==> src/rtl/filter_arbiter.sv <==
`default_nettype none
// ---------------------------------------------------------------------------
// filter_arbiter: round-robin 2:1 sharing of a fixed-latency filter, with
// tag-based result routing. Rev 1.0
// ---------------------------------------------------------------------------
module filter_arbiter #(
  parameter int LATENCY = 2,
  parameter int CNTW    = 8
) (
  input  logic            clk,
  input  logic            reset,
  input  logic            io_enable,
  input  logic [15:0]     io_in0_data,
  input  logic            io_in0_valid,
  input  logic            io_in0_parity,
  output logic            io_in0_ready,
  input  logic [15:0]     io_in1_data,
  input  logic            io_in1_valid,
  input  logic            io_in1_parity,
  output logic            io_in1_ready,
  output logic [15:0]     io_f_x_data,
  output logic            io_f_x_valid,
  output logic            io_f_x_parity,
  input  logic [15:0]     io_f_y_data,
  input  logic            io_f_y_valid,
  input  logic            io_f_y_parity,
  output logic [15:0]     io_out0_data,
  output logic            io_out0_valid,
  output logic            io_out0_parity,
  output logic [15:0]     io_out1_data,
  output logic            io_out1_valid,
  output logic            io_out1_parity,
  output logic            io_busy,
  output logic            io_err,
  output logic [CNTW-1:0] io_cnt0,
  output logic [CNTW-1:0] io_cnt1
);

  logic               gnt_valid, gnt_id;
  logic               ptr_q, ptr_d;
  logic [LATENCY-1:0] vld_q, vld_d, id_q, id_d, ghost_q, ghost_d;
  logic               err_q, err_d, busy_q;
  logic [CNTW-1:0]    cnt0_q, cnt0_d, cnt1_q, cnt1_d;
  logic               last_vld, last_id, last_ghost, route, mismatch;

  always_comb begin
    gnt_valid = 1'b0;
    gnt_id    = 1'b0;
    if (!reset && io_enable) begin
      if (io_in0_valid && io_in1_valid) begin
        gnt_valid = 1'b1;
        gnt_id    = ptr_q;
      end else if (io_in0_valid) begin
        gnt_valid = 1'b1;
        gnt_id    = 1'b0;
      end else if (io_in1_valid) begin
        gnt_valid = 1'b1;
        gnt_id    = 1'b1;
      end
    end
  end

  assign io_in0_ready  = gnt_valid && !gnt_id;
  assign io_in1_ready  = gnt_valid && gnt_id;
  assign io_f_x_valid  = gnt_valid;
  assign io_f_x_data   = io_in0_ready ? io_in0_data   : (io_in1_ready ? io_in1_data   : 16'h0000);
  assign io_f_x_parity = io_in0_ready ? io_in0_parity : (io_in1_ready ? io_in1_parity : 1'b0);

  assign ptr_d  = gnt_valid ? ~gnt_id : ptr_q;
  assign cnt0_d = io_in0_ready ? cnt0_q + CNTW'(1) : cnt0_q;
  assign cnt1_d = io_in1_ready ? cnt1_q + CNTW'(1) : cnt1_q;

  // Ghost tags remember beats discarded by reset so their late filter
  // outputs are swallowed instead of being routed or flagged as errors.
  always_comb begin
    vld_d      = '0;
    id_d       = '0;
    ghost_d    = '0;
    vld_d[0]   = gnt_valid;
    id_d[0]    = gnt_id;
    for (int i = 1; i < LATENCY; i++) begin
      vld_d[i]   = vld_q[i-1];
      id_d[i]    = id_q[i-1];
      ghost_d[i] = ghost_q[i-1] | (reset & vld_q[i-1]);
    end
  end

  assign last_vld   = vld_q[LATENCY-1];
  assign last_id    = id_q[LATENCY-1];
  assign last_ghost = ghost_q[LATENCY-1];
  assign route      = !reset && last_vld && io_f_y_valid;
  assign mismatch   = !reset && !last_ghost && (io_f_y_valid != last_vld);
  assign err_d      = err_q | mismatch;

  assign io_out0_valid  = route && !last_id;
  assign io_out1_valid  = route && last_id;
  assign io_out0_data   = io_out0_valid ? io_f_y_data   : 16'h0000;
  assign io_out0_parity = io_out0_valid ? io_f_y_parity : 1'b0;
  assign io_out1_data   = io_out1_valid ? io_f_y_data   : 16'h0000;
  assign io_out1_parity = io_out1_valid ? io_f_y_parity : 1'b0;

  always_ff @(posedge clk) begin
    ghost_q <= ghost_d;
    if (reset) begin
      ptr_q  <= 1'b0;
      vld_q  <= '0;
      id_q   <= '0;
      err_q  <= 1'b0;
      busy_q <= 1'b0;
      cnt0_q <= '0;
      cnt1_q <= '0;
    end else begin
      ptr_q  <= ptr_d;
      vld_q  <= vld_d;
      id_q   <= id_d;
      err_q  <= err_d;
      busy_q <= |vld_d;
      cnt0_q <= cnt0_d;
      cnt1_q <= cnt1_d;
    end
  end

  assign io_busy = busy_q;
  assign io_err  = err_q;
  assign io_cnt0 = cnt0_q;
  assign io_cnt1 = cnt1_q;

endmodule
`default_nettype wire

==> config.mk <==
export PLATFORM = ihp-sg13g2
export DESIGN_NAME = filter_arbiter
export DESIGN_NICKNAME = d
export VERILOG_FILES = /design/src/rtl/filter_arbiter.sv
export SDC_FILE = /design/constraint.sdc
export NUM_CORES = 1
export LEC_CHECK = 0
export BUFFER_PORTS_ARGS = -buffer_cell sg13g2_buf_2
export CAP_MARGIN = 20
export CORE_MARGIN = 20
export CORE_UTILIZATION = 40
export DETAILED_ROUTE_END_ITERATION = 12
export PLACE_DENSITY_LB_ADDON = 0.1
export SETUP_SLACK_MARGIN = 0.05
export SLEW_MARGIN = 30
export SYNTH_ARGS = -nofsm -noshare
export SYNTH_HDL_FRONTEND = slang
export SYNTH_SLANG_ARGS = --single-unit
==> constraint.sdc <==
create_clock -name clk -period 2.1 [get_ports clk]
set_input_delay 0.42 -clock clk [delete_from_list [all_inputs] [get_ports clk]]
set_output_delay 0.42 -clock clk [all_outputs]
set_load 0.005 [all_outputs]
==> impl_metrics.tcl, run 1 <==
set metrics [dict create \
    grt_overflow 0 \
    startpoint "io_enable" \
    numClockSinks 24 \
    h-tree-depth 2 \
    cts-root-buf "buf_4" \
    via_per_inst 4.67 \
    initial_core_util_pct 42.9 \
    finClkSkew_ns 0.00407 \
    nNetsFinal 430 \
    slowest_stage "nand3_1" \
    cts_resized 0 \
    worstSetupPathType "primary input to output port" \
    drt_iter0_drc 81 \
    io_pins 131 \
    arrival_ns 1.35 \
    finalHoldViolations 0 \
    slew_violations 0 \
    hp-start "id_q[0]" \
    cp_common_cell "buf_2" \
    chipHeight_um 125 \
    vias 1731 \
    post-route-util_pct 63.8 \
    grtUsageTotal_pct 6.91 \
    numCtsBuffers 5 \
    cts_tree "done" \
    coreArea_um2 6670 \
    yosysSeqAreaShare_pct 41.1 \
    syn2layout_area_growth_pct 48.7 \
    pwr_density_cell_nw_per_um2 215 \
    fmax_mhz 565 \
    gp_routability_congestion 0.576 \
    taps 0 \
    power.total_uw 913 \
    dieWidth_um 125 \
    r2r_slack_ns 1.01 \
    fin_setup_tns_ns 0 \
    endpoint_kind "output port" \
    num_rows 21 \
    yosys_warnings 1 \
    status "finished, final reports clean" \
    reg2reg_to "io_cnt0[3]" \
    postCtsSetupRepairBufs 0 \
    synthCells 210 \
    worstSetupStartpointType "primary input" \
    rsz0062_at_grt "false" \
    reg2reg_depth 4 \
    avgSynthCellArea_um2 13.6 \
    crit_fanout 8 \
    crit_path_cell_trace "buf_2, nor2b_2, nand3_1, buf_1, o21ai_1, buf_2" \
    drive_gt1_share_pct 38.0 \
    drc 0 \
    port-buffer-count 130 \
    ys_ff_latch 24 \
    tightestPinTransition_ns 0.357 \
    finalSetupViolCount 0 \
    maxCapViolCount 0 \
    cts_buffer_depth 2 \
    synthDistinctLibCells 30 \
    ys.flop_type "dfrbpq_1" \
    antenna_found_initial 0 \
    cp.required_ns 1.68 \
    hold_buffers 0 \
    timing.slew.headroom_pct 85.8 \
    ir_drop_mv 1.38 \
    hold-path-endpoint "id_q[1]" \
    ant_nets 0 \
    dieArea_um2 15500 \
    holdCritPathClass "register to register" \
    grt_max_degree 9 \
    finalWirelength_um 8030 \
    finalNonFillerCells 371 \
    grt_pass1_wl_um 11700 \
    placed_cells 366 \
    firstDrtPassIters 4 \
    period_share_pct 84.2 \
    fin_crit_ns 1.77 \
    diodes 0 \
    grt_pass1_vias 1662 \
    hold_depth 1 \
    path_clk_slew_ns 0.04 \
    wire_per_inst_um 21.6 \
    hold_ws_ns 0.259 \
    max_stage_delay_ns 0.29 \
    fanout_violations 0 \
    hpwl_um 7000 \
    power_leakage_uw 0.171 \
    synth_area_um2 2860 \
    clkLatencyLatePin_ns 0.19 \
    r2r_start "io_cnt0[0]" \
]
-- through the flow --
step                      setup WS [ns]  instance area, um2
after floorplan                   0.624                3030
after global placement            0.369                4180
after detailed placement          0.321                4180
after CTS                         0.317                4250
after global routing              0.215                4250
final                             0.331                4250
-- sequential cells by signal, indices dropped and copies added (netlist names) --
| signal | count |
|---|---|
| io_err | 1 |
| io_busy | 1 |
| io_cnt1 | 8 |
| ptr_q | 1 |
| ghost_q | 1 |
| id_q | 2 |
| io_cnt0 | 8 |
| vld_q | 2 |
-- worst max-delay path by stage --
stage | endpoint | slack (ns) | cells after the start
global route | io_f_x_data[7] | 0.21 | 6
CTS | io_f_x_data[10] | 0.32 | 6
detailed placement | io_f_x_data[10] | 0.32 | 6
global placement | io_f_x_data[11] | 0.37 | 6
floorplan | io_f_x_data[10] | 0.62 | 7
finish | io_f_x_data[10] | 0.33 | 6
-- synth_stat cells, types with 4 or more instances --
cell type  count  area share, %
o21ai_1       23            7.3
nand3_1        5            1.6
nor2b_1        4            1.3
nand2_1       24            6.1
inv_1         25            4.8
dfrbpq_1      24             41
xnor2_1        9            4.6
nand4_1        4            1.5
buf_1          5            1.3
a21oi_1        6            1.9
nor2_1        15            3.8
and2_1        37             12
-- routing by layer --
layer   track usage (%)  up-vias  share of wire (%)  routed length (um)
Metal3             9.90       15                 40                3220
Metal1                -      984                  -                   -
Metal4                0        0               0.61                  49
Metal5                0        -                  0                   0
Metal2             18.9      732                 59                4760
-- layout by cell type (no fill, tap or decap), types with 4 or more instances in the layout --
master and instances:
nor2b_1 4, nand2_1 24, inv_1 25, and2_1 37, tiehi 24, xnor2_1 9, buf_4 5, dfrbpq_1 24
nand3_1 5, buf_1 13, nor2_1 15, buf_2 130, o21ai_1 23, a21oi_1 6, nand4_1 4
-- where the power goes --
part           total [uW]  switching, uW  internal, uW
clock network         183           95.0          87.8
logic                99.1           46.7          52.4
registers             631           3.50           628
total                 913            145           768
-- worst max-delay path, delay by kind of cell --
| family | cells | cell delay, ns |
|---|---|---|
| and+or+nand+nor | 2 | 0.43 |
| buffers and inverters | 3 | 0.38 |
| AOI/OAI and AO/OA | 1 | 0.12 |
-- area by class of cell --
class / instances / area, um2
fillers: 385 / 2420
multi-input cells: 150 / 1420
repair buffers: 143 / 1270
flip-flops and latches: 24 / 1180
tie cells: 24 / 174
inverters: 25 / 136
clock buffers: 5 / 72.6
-- cell families (layout without fill, tap and decap cells) --
kind of cell	count (synthesis)	after routing	synth area share [%]
buffers and inverters	35	173	9.01
other	1	24	0.254
muxes	1	1	0.635
AOI/OAI and AO/OA	30	30	9.64
DFF	24	24	41.1
and+or+nand+nor	109	109	34.3
xor gates and xnor gates	10	10	5.08
Power figures use the tool's default switching activity.
==> run 2, diff against run 1 <==
Settings changed: CORE_UTILIZATION 40 to 39.
Clock period 2.1 ns to 1.45 ns, I/O delays scaled along.
==> run 2 against run 1 <==
  * Die area is 1.7% higher
  * Via count is 2.9% higher
  * Power is 45% higher
  * Global-route usage is 0.083 points higher
  * Clock skew is 0.0018 ns lower
  * Worst hold slack better by 0.0040 ns
  * Final cell count is 2.7% higher
  * Routed wire length is 3.6% higher
  * Critical endpoint is now io_f_x_data[12]
  * Largest power group unchanged
==> impl_metrics.tcl, run 2 (same netlist as run 1, synthesis figures left out) <==
set metrics [dict create \
    diodes 0 \
    power_leakage_uw 0.173 \
    cts_buffer_depth 2 \
    fmax_mhz 770 \
    grt_overflow 0 \
    r2r_start "io_cnt1[0]" \
    setup_ws_ns 0.152 \
    multiInputGateArea_um2 1420 \
    finalWirelength_um 8320 \
    via_per_inst 4.67 \
    reg2reg_depth 4 \
    syn2layout_area_growth_pct 52.1 \
    port-buffer-count 130 \
    pwr_density_cell_nw_per_um2 304 \
    endpoint_kind "output port" \
    p_int_uw 1120 \
    crit_fanout 7 \
    seqCellArea_um2 1180 \
    drt_iter0_drc 56 \
    gp_routability_congestion 0.599 \
    power_switching_uw 205 \
    worstSetupStartpointType "primary input" \
    vias 1781 \
    drive_gt1_share_pct 38.3 \
    holdCritPathClass "register to register" \
    p_sw_share_pct 15.5 \
    reg2reg_to "io_cnt1[4]" \
    initial_core_util_pct 42.2 \
    grt_max_degree 9 \
    path_clk_slew_ns 0.04 \
    grt_pass1_vias 1716 \
    seqPwrFrac_pct 69.2 \
    ant_nets 0 \
    status "finished, final reports clean" \
    tightestPinTransition_ns 0.214 \
    num_rows 21 \
    final_common_cell "buf_2" \
    antenna_found_initial 0 \
    grt_pass1_wl_um 11900 \
    nNetsFinal 440 \
    chipHeight_um 126 \
    timing.slew.headroom_pct 91.5 \
    ir_drop_mv 3.09 \
    hold-path-endpoint "id_q[1]" \
    num-fill-cells 389 \
    finalSetupViolCount 0 \
    finClkSkew_ns 0.00223 \
    drc 0 \
    numCtsBuffers 5 \
    hold_depth 1 \
    h-tree-depth 2 \
    cts_tree "done" \
    worstSetupPathType "primary input to output port" \
    r2r_slack_ns 0.50 \
    dieWidth_um 126 \
    cp.required_ns 1.16 \
    cts-root-buf "buf_4" \
    power.total_uw 1320 \
    wire_per_inst_um 21.8 \
    hpwl_um 7280 \
    rsz0062_at_grt "false" \
    arrival_ns 1.01 \
    fin_crit_ns 1.30 \
    dieArea_um2 15800 \
    io_pins 131 \
    grtUsageTotal_pct 7.00 \
    firstDrtPassIters 4 \
    slew_violations 0 \
    fanout_violations 0 \
    finalHoldViolations 0 \
    period_share_pct 89.5 \
    fin_setup_tns_ns 0 \
    numClockSinks 24 \
    maxCapViolCount 0 \
    clkLatencyLatePin_ns 0.19 \
    place_ws_ns 0.108 \
    combPwrFrac_pct 11.3 \
    hold_buffers 0 \
    final_cell_mix "buf_2 (132), and2_1 (37), inv_1 (25)" \
    taps 0 \
    coreArea_um2 6780 \
    hp-start "id_q[0]" \
    power.share.clock_pct 19.5 \
]
==> run 2: cell count changes in the layout (fill, tap and decap cells not counted) <==
cell | previous run | this run
buf_1 | 13 | 18
buf_2 | 130 | 132
buf_4 | 5 | 8
==> run 2: power groups by stage <==
stage               logic (uW)  clock network, uW  registers (uW)
floorplan                 59.0                  0             925
global placement           147                  0             925
detailed placement         149                  0             925
CTS                        150                272             914
global route               165                294             914
finish                     150                258             914
==> run 2: worst max-delay path by stage <==
| stage | startpoint | to | slack [ns] | depth (start not counted) |
|---|---|---|---|---|
| after floorplan | reset | io_f_x_data[10] | 0.23 | 7 |
| after detailed placement | io_enable | io_f_x_data[12] | 0.11 | 7 |
| after global routing | reset | io_f_x_data[9] | 0.06 | 7 |
| after global placement | io_f_y_valid | io_out0_data[13] | 0.12 | 6 |
| after CTS | vld_q[1] | io_out0_data[13] | 0.08 | 5 |
| final | io_enable | io_f_x_data[12] | 0.15 | 7 |
==> run 2: layer usage <==
metal   wire length, um  part of all wire (%)  track usage [%]
Metal2             5110                    61             19.9
Metal4               52                  0.63                0
Metal3             3150                    38             9.47
Metal5                0                     0                0
==> run 2: per-stage QoR <==
stage | util (%) | area (um2) | hold WS [ns] | std cells
floorplan | - | 3030 | 0.246 | 233
global route | 64.1 | 4350 | 0.281 | 381
finish | 64.1 | 4350 | 0.263 | 381
detailed placement | 62.6 | 4250 | 0.250 | 372
global placement | 62.6 | 4250 | 0.249 | 372
CTS | 63.7 | 4320 | 0.264 | 377
==> run 2: area by class of cell <==
type,count,share of cell area [%]
Clock buffer,5,1.67
Tie cell,24,4.01
Sequential cell,24,27.0
Multi-Input combinational cell,150,32.6
Timing Repair Buffer,153,31.5
Inverter,25,3.13
==> run 2: timing repair <==
action                                  4_1_cts  5_1_grt
setup buffers                                 0        4
resized for setup                             0        1
endpoints found under the hold margin         0        0
endpoints found under the setup margin        0       31
==> run 2: critical path: stages <==
cell,delay [ns]
buf_2,0.06
nor2b_2,0.10
nand3_1,0.11
buf_4,0.12
buf_1,0.12
o21ai_1,0.11
buf_2,0.11
==> run 3, diff against run 2 <==
Settings changed: CORE_UTILIZATION 39 to 43.
Clock period 1.45 ns to 1.4 ns, I/O delays scaled along.
==> run 3 against run 2 <==
  * Largest cell class unchanged
  * Non-clock buffer count is 2 higher
  * Worst hold slack worse by 0.0035 ns
  * Combinational power is 7% higher
  * First-iteration DRC count is 23% higher
  * Highest routed layer unchanged
  * Worst setup slack worse by 0.082 ns
==> impl_metrics.tcl, run 3 (same netlist as run 1, synthesis figures left out) <==
set metrics [dict create \
    status "finished, final reports clean" \
    slowest_stage "nor2_2" \
    fanout_violations 0 \
    grt_pass1_wl_um 11900 \
    num_rows 20 \
    grt_max_degree 9 \
    finalSetupViolCount 0 \
    period_share_pct 95.0 \
    finalWirelength_um 8570 \
    taps 0 \
    grt_pass1_vias 1714 \
    fmax_mhz 752 \
    hold_buffers 0 \
    finClkSkew_ns 0.00180 \
    port-buffer-count 130 \
    worstSetupPathType "primary input to output port" \
    power_leakage_uw 0.129 \
    ir_drop_mv 5.52 \
    arrival_ns 1.05 \
    tightestPinTransition_ns 0.228 \
    holdCritPathClass "register to register" \
    crit_fanout 7 \
    grtUsageTotal_pct 7.47 \
    path_delay_family "simple AND/OR/NAND/NOR gates" \
    cp.required_ns 1.12 \
    finalNonFillerCells 383 \
    grt_overflow 0 \
    placed_cells 370 \
    power_switching_uw 214 \
    finalHoldViolations 0 \
    vias 1802 \
    crit_buf_inv 3 \
    setup_ws_ns 0.0696 \
    final_common_cell "buf_2" \
    wire_per_inst_um 22.4 \
    maxCapViolCount 0 \
    worstSetupStartpointType "primary input" \
    endpoint_kind "output port" \
    max_stage_delay_ns 0.16 \
    p_sw_share_pct 15.6 \
    diodes 0 \
    numCtsBuffers 5 \
    slew_violations 0 \
    ant_nets 0 \
    io_pins 131 \
    timing.slew.headroom_pct 90.9 \
    drt_iter0_drc 69 \
    final_cell_mix "buf_2 (136), and2_1 (37), inv_1 (25)" \
    h-tree-depth 2 \
    antenna_found_initial 0 \
    drive_gt1_share_pct 39.2 \
    gp_routability_congestion 0.566 \
    initial_core_util_pct 46.6 \
    hpwl_um 7420 \
    crit_path_cell_trace "buf_2, nand3b_1, nor2_2, buf_1, nand2_1, o21ai_1, buf_2" \
    numClockSinks 24 \
    chipHeight_um 122 \
    pwr_density_cell_nw_per_um2 313 \
    drc 0 \
    dieArea_um2 14800 \
    dieWidth_um 122 \
    firstDrtPassIters 4 \
    cts_tree "done" \
    combPwrFrac_pct 11.6 \
    cts_buffer_depth 2 \
    place_ws_ns 0.0504 \
    clkLatencyLatePin_ns 0.19 \
    via_per_inst 4.70 \
    cp_common_cell "buf_2" \
    cts-root-buf "buf_4" \
    path_clk_slew_ns 0.04 \
    coreArea_um2 6130 \
    r2r_slack_ns 0.45 \
    nNetsFinal 442 \
    syn2layout_area_growth_pct 53.5 \
    seqPwrFrac_pct 69.0 \
    power.share.clock_pct 19.4 \
    p_int_uw 1160 \
    fin_crit_ns 1.33 \
]
-- run 3: final timing paths --
check / start / to / cells after the start
hold / removal: id_q[0] / id_q[1] / 1
hold reg to reg: id_q[0] / id_q[1] / 1
setup reg to reg: io_cnt0[1] / io_cnt0[4] / 5
setup / recovery: reset / io_f_x_data[0] / 7
-- run 3: cell type report --
class / count / area, um2
Fill cell: 329 / 1740
Multi-Input combinational cell: 150 / 1420
Timing Repair Buffer: 155 / 1410
Sequential cell: 24 / 1180
Tie cell: 24 / 174
Inverter: 25 / 136
Clock buffer: 5 / 72.6
-- run 3: power groups by stage --
stage | Sequential (uW) | Combinational, uW | Clock [uW]
final | 947 | 160 | 266
after floorplan | 958 | 61.1 | 0
after global routing | 946 | 175 | 309
after CTS | 947 | 156 | 275
after global placement | 958 | 151 | 0
after detailed placement | 959 | 154 | 0
-- run 3: repair_timing --
action,4_1_cts,5_1_grt
resized for setup,0,6
pin swaps,1,4
setup buffers,1,7
gates cloned,0,0
endpoints found under the setup margin,4,40
-- run 3: worst register-to-register path, stage by stage, from the launching register on --
cell and delay [ns]:
dfrbpq_1 0.23, and2_1 0.13, nand4_1 0.11, buf_1 0.15
or3_1 0.15, a21oi_1 0.06
-- run 3: per-layer routing --
| metal | routed length (um) | global-route usage (%) |
|---|---|---|
| Metal5 | 0 | 0 |
| Metal4 | 102 | 0 |
| Metal2 | 5140 | 20.6 |
| Metal3 | 3320 | 10.5 |
-- run 3: metrics by stage --
step	hold WS (ns)	total power, uW	TNS (ns)	cell area (um2)	utilization (%)
after floorplan	0.246	1020	0	3030	-
after CTS	0.254	1380	0	4310	70.4
after global placement	0.249	1110	0	4230	68.9
after detailed placement	0.250	1110	0	4230	68.9
final	0.260	1370	0	4390	71.6
after global routing	0.249	1430	-0.00373	4390	71.6
